## src/rtl/mem_port_arbiter_pkg.sv

```systemverilog
// Shared types for the fetch / load-store memory port arbiter: FSM state encoding,
// grant selection and the default byte-enable constant for 32-bit data.
package mem_port_arbiter_pkg;

  typedef enum logic [1:0] {
    ST_IDLE    = 2'd0,
    ST_BUSY_IF = 2'd1,
    ST_BUSY_D  = 2'd2,
    ST_DROP    = 2'd3
  } arb_state_e;

  typedef enum logic {
    GNT_IF = 1'b0,
    GNT_D  = 1'b1
  } gnt_sel_e;

  localparam int unsigned ARB_DATA_W = 32;
  localparam logic [ARB_DATA_W/8-1:0] DEFAULT_MASK = '1;

endpackage

```

## src/rtl/mem_port_arbiter_if.sv

```systemverilog
// Bundle of the fetch, load/store and memory-side signals around the arbiter.
// Handshake: a requester raises *_request with stable fields and holds them until
// its one-cycle *_valid pulse; memory sees a one-cycle mem_req and answers with a
// one-cycle mem_valid some later cycle. There is no ready; at most one transaction
// is outstanding.
interface mem_port_arbiter_if #(
  parameter int unsigned ADDR_W = 32,
  parameter int unsigned DATA_W = 32
);
  localparam int unsigned MASK_W = DATA_W / 8;

  logic              if_request;
  logic [ADDR_W-1:0] if_addr;
  logic              if_flush;
  logic              if_valid;
  logic [DATA_W-1:0] if_rdata;

  logic              d_request;
  logic              d_we;
  logic [MASK_W-1:0] d_mask;
  logic [ADDR_W-1:0] d_addr;
  logic [DATA_W-1:0] d_wdata;
  logic              d_valid;
  logic [DATA_W-1:0] d_rdata;

  logic              mem_req;
  logic              mem_we;
  logic [MASK_W-1:0] mem_mask;
  logic [ADDR_W-1:0] mem_addr;
  logic [DATA_W-1:0] mem_wdata;
  logic              mem_valid;
  logic [DATA_W-1:0] mem_rdata;
  logic              timeout;

  modport master (
    input  if_request, if_addr, if_flush,
    input  d_request, d_we, d_mask, d_addr, d_wdata,
    input  mem_valid, mem_rdata,
    output if_valid, if_rdata, d_valid, d_rdata,
    output mem_req, mem_we, mem_mask, mem_addr, mem_wdata, timeout
  );

  modport slave (
    output if_request, if_addr, if_flush,
    output d_request, d_we, d_mask, d_addr, d_wdata,
    output mem_valid, mem_rdata,
    input  if_valid, if_rdata, d_valid, d_rdata,
    input  mem_req, mem_we, mem_mask, mem_addr, mem_wdata, timeout
  );

endinterface

```

## src/rtl/mem_port_arbiter_starve_ctr.sv

```systemverilog
// Saturating count of data grants handed out while fetch was waiting; starved_o
// tells the arbiter that fetch must win the next contested grant.
module arb_starve_ctr #(
  parameter int unsigned LIMIT = 4
) (
  input  logic clk,
  input  logic rst,
  input  logic inc_i,
  input  logic clr_i,
  output logic starved_o
);
  localparam int unsigned CW = $clog2(LIMIT + 1);

  logic [CW-1:0] cnt_q, cnt_d;

  always_comb begin
    cnt_d = cnt_q;
    if (clr_i) begin
      cnt_d = '0;
    end else if (inc_i && (cnt_q != CW'(LIMIT))) begin
      cnt_d = cnt_q + 1'b1;
    end
  end

  always_ff @(posedge clk) begin
    if (!rst) begin
      cnt_q <= '0;
    end else begin
      cnt_q <= cnt_d;
    end
  end

  assign starved_o = (cnt_q >= CW'(LIMIT));

endmodule

```

## src/rtl/mem_port_arbiter.sv

```systemverilog
// Shares one single-ported memory bus between fetch and load/store, one transaction
// at a time, with fetch-flush dropping and a no-response timeout.
module mem_port_arbiter
  import mem_port_arbiter_pkg::*;
#(
  parameter int unsigned ADDR_W       = 32,
  parameter int unsigned DATA_W       = 32,
  parameter int unsigned STARVE_LIMIT = 4,
  parameter int unsigned TIMEOUT      = 64
) (
  input  logic                 clk,
  input  logic                 rst,
  mem_port_arbiter_if.master   bus,
  output arb_state_e           dbg_state_o
);
  localparam int unsigned MASK_W = DATA_W / 8;
  localparam int unsigned TW     = $clog2(TIMEOUT + 1);

  arb_state_e        state_q, state_d;
  logic              mem_req_q, mem_req_d;
  logic              mem_we_q, mem_we_d;
  logic [MASK_W-1:0] mem_mask_q, mem_mask_d;
  logic [ADDR_W-1:0] mem_addr_q, mem_addr_d;
  logic [DATA_W-1:0] mem_wdata_q, mem_wdata_d;
  logic              if_valid_q, if_valid_d;
  logic [DATA_W-1:0] if_rdata_q, if_rdata_d;
  logic              d_valid_q, d_valid_d;
  logic [DATA_W-1:0] d_rdata_q, d_rdata_d;
  logic              timeout_q, timeout_d;
  logic [TW-1:0]     tmo_cnt_q, tmo_cnt_d;

  logic     starved;
  logic     d_wins;
  logic     if_wins;
  logic     grant;
  gnt_sel_e gnt_sel;
  logic     tmo_hit;

  // Data normally wins; fetch only wins when data is absent or fetch is starved.
  assign d_wins  = bus.d_request && (!starved || !bus.if_request);
  assign if_wins = bus.if_request && !d_wins;
  assign gnt_sel = d_wins ? GNT_D : GNT_IF;
  assign grant   = (state_q == ST_IDLE) && (d_wins || if_wins);
  assign tmo_hit = (tmo_cnt_q == TW'(TIMEOUT - 1));

  arb_starve_ctr #(
    .LIMIT (STARVE_LIMIT)
  ) u_starve (
    .clk       (clk),
    .rst       (rst),
    .inc_i     (grant && (gnt_sel == GNT_D) && bus.if_request),
    .clr_i     (grant && ((gnt_sel == GNT_IF) || !bus.if_request)),
    .starved_o (starved)
  );

  always_comb begin
    state_d     = state_q;
    mem_req_d   = 1'b0;
    mem_we_d    = mem_we_q;
    mem_mask_d  = mem_mask_q;
    mem_addr_d  = mem_addr_q;
    mem_wdata_d = mem_wdata_q;
    if_valid_d  = 1'b0;
    if_rdata_d  = if_rdata_q;
    d_valid_d   = 1'b0;
    d_rdata_d   = d_rdata_q;
    timeout_d   = 1'b0;
    tmo_cnt_d   = tmo_cnt_q;

    case (state_q)
      ST_IDLE: begin
        tmo_cnt_d = '0;
        if (grant) begin
          mem_req_d = 1'b1;
          if (gnt_sel == GNT_D) begin
            state_d     = ST_BUSY_D;
            mem_we_d    = bus.d_we;
            mem_mask_d  = bus.d_mask;
            mem_addr_d  = bus.d_addr;
            mem_wdata_d = bus.d_wdata;
          end else begin
            state_d     = ST_BUSY_IF;
            mem_we_d    = 1'b0;
            mem_mask_d  = '1;
            mem_addr_d  = bus.if_addr;
            mem_wdata_d = '0;
          end
        end
      end

      ST_BUSY_IF: begin
        if (bus.mem_valid) begin
          state_d = ST_IDLE;
          if (!bus.if_flush) begin
            if_valid_d = 1'b1;
            if_rdata_d = bus.mem_rdata;
          end
        end else if (tmo_hit) begin
          state_d   = ST_IDLE;
          timeout_d = 1'b1;
        end else begin
          tmo_cnt_d = tmo_cnt_q + 1'b1;
          if (bus.if_flush) begin
            state_d = ST_DROP;
          end
        end
      end

      ST_BUSY_D: begin
        if (bus.mem_valid) begin
          state_d   = ST_IDLE;
          d_valid_d = 1'b1;
          d_rdata_d = mem_we_q ? '0 : bus.mem_rdata;
        end else if (tmo_hit) begin
          state_d   = ST_IDLE;
          timeout_d = 1'b1;
        end else begin
          tmo_cnt_d = tmo_cnt_q + 1'b1;
        end
      end

      ST_DROP: begin
        // The flushed word is swallowed; only a timeout is reported from here.
        if (bus.mem_valid) begin
          state_d = ST_IDLE;
        end else if (tmo_hit) begin
          state_d   = ST_IDLE;
          timeout_d = 1'b1;
        end else begin
          tmo_cnt_d = tmo_cnt_q + 1'b1;
        end
      end

      default: state_d = ST_IDLE;
    endcase
  end

  always_ff @(posedge clk) begin
    if (!rst) begin
      state_q     <= ST_IDLE;
      mem_req_q   <= 1'b0;
      mem_we_q    <= 1'b0;
      mem_mask_q  <= '0;
      mem_addr_q  <= '0;
      mem_wdata_q <= '0;
      if_valid_q  <= 1'b0;
      if_rdata_q  <= '0;
      d_valid_q   <= 1'b0;
      d_rdata_q   <= '0;
      timeout_q   <= 1'b0;
      tmo_cnt_q   <= '0;
    end else begin
      state_q     <= state_d;
      mem_req_q   <= mem_req_d;
      mem_we_q    <= mem_we_d;
      mem_mask_q  <= mem_mask_d;
      mem_addr_q  <= mem_addr_d;
      mem_wdata_q <= mem_wdata_d;
      if_valid_q  <= if_valid_d;
      if_rdata_q  <= if_rdata_d;
      d_valid_q   <= d_valid_d;
      d_rdata_q   <= d_rdata_d;
      timeout_q   <= timeout_d;
      tmo_cnt_q   <= tmo_cnt_d;
    end
  end

  assign bus.mem_req   = mem_req_q;
  assign bus.mem_we    = mem_we_q;
  assign bus.mem_mask  = mem_mask_q;
  assign bus.mem_addr  = mem_addr_q;
  assign bus.mem_wdata = mem_wdata_q;
  assign bus.if_valid  = if_valid_q;
  assign bus.if_rdata  = if_rdata_q;
  assign bus.d_valid   = d_valid_q;
  assign bus.d_rdata   = d_rdata_q;
  assign bus.timeout   = timeout_q;
  assign dbg_state_o   = state_q;

endmodule
```

## src/flat_wrapper.sv

```systemverilog
// flat-port wrapper written by rule: the top's interface ports become plain ports
module mem_port_arbiter_flat import mem_port_arbiter_pkg::*;
#(
  parameter int unsigned ADDR_W       = 32,
  parameter int unsigned DATA_W       = 32,
  parameter int unsigned STARVE_LIMIT = 4,
  parameter int unsigned TIMEOUT      = 64
)
  (clk, rst, dbg_state_o, bus_if_request, bus_if_addr, bus_if_flush, bus_d_request, bus_d_we, bus_d_mask, bus_d_addr, bus_d_wdata, bus_mem_valid, bus_mem_rdata, bus_if_valid, bus_if_rdata, bus_d_valid, bus_d_rdata, bus_mem_req, bus_mem_we, bus_mem_mask, bus_mem_addr, bus_mem_wdata, bus_timeout);
  mem_port_arbiter_if #(.ADDR_W(ADDR_W), .DATA_W(DATA_W)) bus_i ();
  input  logic clk;
  input  logic rst;
  output arb_state_e dbg_state_o;
  input wire logic [$bits(bus_i.if_request)-1:0] bus_if_request;
  input wire logic [$bits(bus_i.if_addr)-1:0] bus_if_addr;
  input wire logic [$bits(bus_i.if_flush)-1:0] bus_if_flush;
  input wire logic [$bits(bus_i.d_request)-1:0] bus_d_request;
  input wire logic [$bits(bus_i.d_we)-1:0] bus_d_we;
  input wire logic [$bits(bus_i.d_mask)-1:0] bus_d_mask;
  input wire logic [$bits(bus_i.d_addr)-1:0] bus_d_addr;
  input wire logic [$bits(bus_i.d_wdata)-1:0] bus_d_wdata;
  input wire logic [$bits(bus_i.mem_valid)-1:0] bus_mem_valid;
  input wire logic [$bits(bus_i.mem_rdata)-1:0] bus_mem_rdata;
  output wire logic [$bits(bus_i.if_valid)-1:0] bus_if_valid;
  output wire logic [$bits(bus_i.if_rdata)-1:0] bus_if_rdata;
  output wire logic [$bits(bus_i.d_valid)-1:0] bus_d_valid;
  output wire logic [$bits(bus_i.d_rdata)-1:0] bus_d_rdata;
  output wire logic [$bits(bus_i.mem_req)-1:0] bus_mem_req;
  output wire logic [$bits(bus_i.mem_we)-1:0] bus_mem_we;
  output wire logic [$bits(bus_i.mem_mask)-1:0] bus_mem_mask;
  output wire logic [$bits(bus_i.mem_addr)-1:0] bus_mem_addr;
  output wire logic [$bits(bus_i.mem_wdata)-1:0] bus_mem_wdata;
  output wire logic [$bits(bus_i.timeout)-1:0] bus_timeout;
  assign bus_i.if_request = bus_if_request;
  assign bus_i.if_addr = bus_if_addr;
  assign bus_i.if_flush = bus_if_flush;
  assign bus_i.d_request = bus_d_request;
  assign bus_i.d_we = bus_d_we;
  assign bus_i.d_mask = bus_d_mask;
  assign bus_i.d_addr = bus_d_addr;
  assign bus_i.d_wdata = bus_d_wdata;
  assign bus_i.mem_valid = bus_mem_valid;
  assign bus_i.mem_rdata = bus_mem_rdata;
  assign bus_if_valid = bus_i.if_valid;
  assign bus_if_rdata = bus_i.if_rdata;
  assign bus_d_valid = bus_i.d_valid;
  assign bus_d_rdata = bus_i.d_rdata;
  assign bus_mem_req = bus_i.mem_req;
  assign bus_mem_we = bus_i.mem_we;
  assign bus_mem_mask = bus_i.mem_mask;
  assign bus_mem_addr = bus_i.mem_addr;
  assign bus_mem_wdata = bus_i.mem_wdata;
  assign bus_timeout = bus_i.timeout;
  mem_port_arbiter #(.ADDR_W(ADDR_W), .DATA_W(DATA_W), .STARVE_LIMIT(STARVE_LIMIT), .TIMEOUT(TIMEOUT)) u_core (.clk(clk), .rst(rst), .bus(bus_i), .dbg_state_o(dbg_state_o));
endmodule
```

## config.mk

```make
export PLATFORM = ihp-sg13g2
export DESIGN_NAME = mem_port_arbiter_flat
export DESIGN_NICKNAME = d
export VERILOG_FILES = /design/src/rtl/mem_port_arbiter_pkg.sv /design/src/rtl/mem_port_arbiter_if.sv /design/src/rtl/mem_port_arbiter_starve_ctr.sv /design/src/rtl/mem_port_arbiter.sv /design/src/flat_wrapper.sv
export SDC_FILE = /design/constraint.sdc
export NUM_CORES = 1
export LEC_CHECK = 0
export BUFFER_PORTS_ARGS = -buffer_cell sg13g2_buf_2
export CAP_MARGIN = 0
export CORE_ASPECT_RATIO = 1.5
export CORE_UTILIZATION = 27
export DETAILED_ROUTE_END_ITERATION = 16
export GPL_ROUTABILITY_DRIVEN = 1
export GPL_TIMING_DRIVEN = 0
export PLACE_DENSITY_LB_ADDON = 0.08
export SKIP_CTS_REPAIR_TIMING = 1
export SYNTH_ARGS = -nofsm -noshare
export SYNTH_HDL_FRONTEND = slang
export SYNTH_HIERARCHICAL = 1
export SYNTH_SLANG_ARGS = --single-unit
```

## constraint.sdc

```tcl
create_clock -name clk -period 2.7 [get_ports clk]
set_clock_uncertainty 0.05 [all_clocks]
set_input_delay 0.54 -clock clk [delete_from_list [all_inputs] [get_ports clk]]
set_output_delay 0.54 -clock clk [all_outputs]
set_load 0.005 [all_outputs]
```

==> results.json <==
{
  "irDropWorstVdd_uv": 3880,
  "finalHoldViolCount": 0,
  "worstPathMaxFanout": 8,
  "antenna_found_initial": 0,
  "setup_slack_ps": 708,
  "tns_ps": 0,
  "portBuffers": 276,
  "rsz0062_at_grt": "false",
  "r2r-start": "u_core/dbg_state_o[0]$_SDFFE_PN0P_",
  "ant_nets": 0,
  "rows": 69,
  "grt_max_degree": 17,
  "p_leak_uw": 1.82,
  "h-tree-depth": 5,
  "crit_family": "buffers and inverters",
  "wl_metal4_um": 260,
  "power_frac_clock": 0.410,
  "hpwlAfterDp_um": 27900,
  "grt_pass1_vias": 6630,
  "drive_above_1_share": 0.308,
  "nWellTaps": 0,
  "timing.rr.end": "u_core/u_starve/cnt_q[2]$_SDFFE_PP0P_",
  "most-common-layout-cells": "buf_2, dfrbpq_1, tiehi",
  "die_w_um": 210,
  "fin_crit_sh": 0.738,
  "wl_um": 34200,
  "maxCapViolations": 0,
  "power_density_mw_per_mm2": 351,
  "num-fill-cells": 3003,
  "drv_fanout": 1,
  "worst-slew-pin-transition_ps": 294,
  "worstSetupStartpointType": "input port",
  "final_common_cell": "buf_2",
  "ys.flop_type": "dfrbpq_1",
  "path_clk_slew_ps": 30,
  "post-route-min-period_ps": 1990,
  "seq_power_share": 0.507,
  "critical-path-slowest-cell": "and3_2",
  "clkLatencyLatePin_ps": 370,
  "path_cells": "buf_4 > buf_1 > and3_2 > buf_16 > buf_1 > buf_16 > buf_1 > and2_1 > nand3_1 > xor2_1 > nor2_1",
  "drtIter0Drc": 197,
  "cp_slowest_stage_delay_ps": 270,
  "gp_congestion": 0.567,
  "vias": 6052,
  "avgViaCountPerCell": 5.00,
  "syn_inst": 680,
  "holdPathStages": 2,
  "grt_pass1_wl_um": 49800,
  "cp.required_ps": 2900,
  "overflow": 0,
  "status": "finished with violations",
  "tritoncts": "built",
  "p_int_uw": 5170,
  "max_freq_mhz": 502,
  "hold-worst-slack_ps": 230,
  "io-pin-count": 278,
  "min_path_type": "register to register",
  "synthDistinctLibCells": 28,
  "syn_to_final_growth_pct": 44.2,
  "cts.path.max_buffers": 3,
  "crit_type": "input port to register",
  "critPathMostFrequentCell": "buf_1",
  "ys_warn_count": 5,
  "initial_utilization": 0.272,
  "swShare": 0.177,
  "num_antenna_cells": 0,
  "crit_buf_inv": 6,
  "firstDrtPassIters": 4,
  "reg2reg_depth": 11,
  "relSlewSlack": 0.883,
  "power_uw": 6280,
  "metal3WireLength_um": 15200,
  "grt.total_usage": 0.0728,
  "drc": 0,
  "wl_metal2_um": 18700,
  "avgSynthCellArea_um2": 18.2,
  "crit_arrival_ps": 2190,
  "netSwitchingPower_uw": 1110,
  "cts_sinks": 149,
  "die_area_mm2": 0.0625,
  "post_drt_wl_per_cell_um": 28.2,
  "place_ws_ps": 256,
  "syn_area_mm2": 0.0124,
  "violations": "fanout limit",
  "coreArea_mm2": 0.0456,
  "die_h_um": 298,
  "holdCritStartpoint": "u_core/bus.d_rdata[29]$_SDFFE_PN0P_",
  "cts_root_buf": "buf_8",
  "rrSetupSlack_ps": 770,
  "holdPathEnd": "u_core/bus.d_rdata[29]$_SDFFE_PN0P_",
  "ys_ff_latch": 149,
  "setup_violations": 0,
  "nets": 1341,
  "power_frac_comb": 0.083,
  "cp-end-kind": "register",
  "ys_seq_area_frac": 0.588,
  "final_max_slew_viol_count": 0,
  "cts_made_buffers": 49
}
logic make-up (layout without fill, tap and decap cells):
logic type / count (synthesis) / count (layout) / share of synthesized area
mux: 1 / 1 / 0.00146
xor+xnor: 2 / 2 / 0.00234
compound gates: 216 / 216 / 0.163
simple gates: 213 / 213 / 0.152
buf+inv: 97 / 481 / 0.0921
flops: 149 / 149 / 0.588
other cells: 2 / 149 / 0.00117
how the worst max path moves through the flow:
stage                    from                               endpoint  slack, ps  cells after the start
3_3_place_gp   bus_if_request  u_core/u_starve/cnt_q[2]$_SDFFE_PP0P_        910                     10
2_1_floorplan  bus_if_request  u_core/u_starve/cnt_q[2]$_SDFFE_PP0P_       1170                      9
5_1_grt         bus_d_request  u_core/u_starve/cnt_q[2]$_SDFFE_PP0P_        560                     11
4_1_cts         bus_d_request  u_core/u_starve/cnt_q[2]$_SDFFE_PP0P_        650                     11
6_report        bus_d_request  u_core/u_starve/cnt_q[2]$_SDFFE_PP0P_        710                     11
3_5_place_dp    bus_d_request  u_core/u_starve/cnt_q[2]$_SDFFE_PP0P_        260                     11
power groups by stage:
stage                     clock [uW]  sequential [uW]  combinational [uW]
after global routing            2740             3190                 584
after detailed placement           0             3210                 529
after global placement             0             3210                 507
after CTS                       2620             3190                 531
after floorplan                    0             3200                 260
final                           2570             3180                 523
tightest hold or removal path: stages, from the launching register on:
cell and delay, ps:
dfrbpq_1 170, nand2_1 40, o21ai_1 40
registers in the layout, indices dropped and copies added (netlist names), 2 cells and up:
signal,cells
u_core/dbg_state_o,2
u_core/bus.mem_mask,4
u_core/bus.mem_wdata,32
u_core/bus.mem_addr,32
u_core/bus.d_rdata,32
u_core/tmo_cnt_q,7
u_core/u_starve/cnt_q,3
u_core/bus.if_rdata,32
Yosys cell counts, drive strengths merged, types with 6 or more instances:
cell type | n | area share
nand2b | 40 | 0.029
nor2 | 43 | 0.026
buf | 57 | 0.074
o21ai | 108 | 0.079
dfrbpq | 149 | 0.59
nand2 | 71 | 0.042
a22oi | 33 | 0.029
nand3b | 35 | 0.036
and2 | 6 | 0.0044
inv | 40 | 0.018
a21oi | 75 | 0.055
per-layer routing:
| layer | track usage | part of all wire | vias up |
|---|---|---|---|
| Metal1 | - | - | 3327 |
| Metal5 | 0 | 0 | - |
| Metal4 | 0 | 0.0076 | 0 |
| Metal3 | 0.115 | 0.44 | 36 |
| Metal2 | 0.184 | 0.55 | 2689 |
through the flow:
step / area, um2 / utilization / instances
2_1_floorplan: 13500 / - / 827
3_3_place_gp: 16000 / 0.351 / 1103
3_5_place_dp: 16300 / 0.358 / 1151
4_1_cts: 17900 / 0.393 / 1211
5_1_grt: 17900 / 0.393 / 1211
6_report: 17900 / 0.393 / 1211
final cells by class:
cell class	instances	area [um2]	share of cell area
clock inverter	11	59.9	0.00335
multi-input combinational	432	3950	0.221
buffer	57	924	0.0516
timing repair buffer	324	2850	0.159
inverter	40	220	0.0123
tie	149	1080	0.0604
sequential	149	7300	0.408
clock buffer	49	1500	0.0841
No activity file was read; power rests on OpenSTA's default activity.
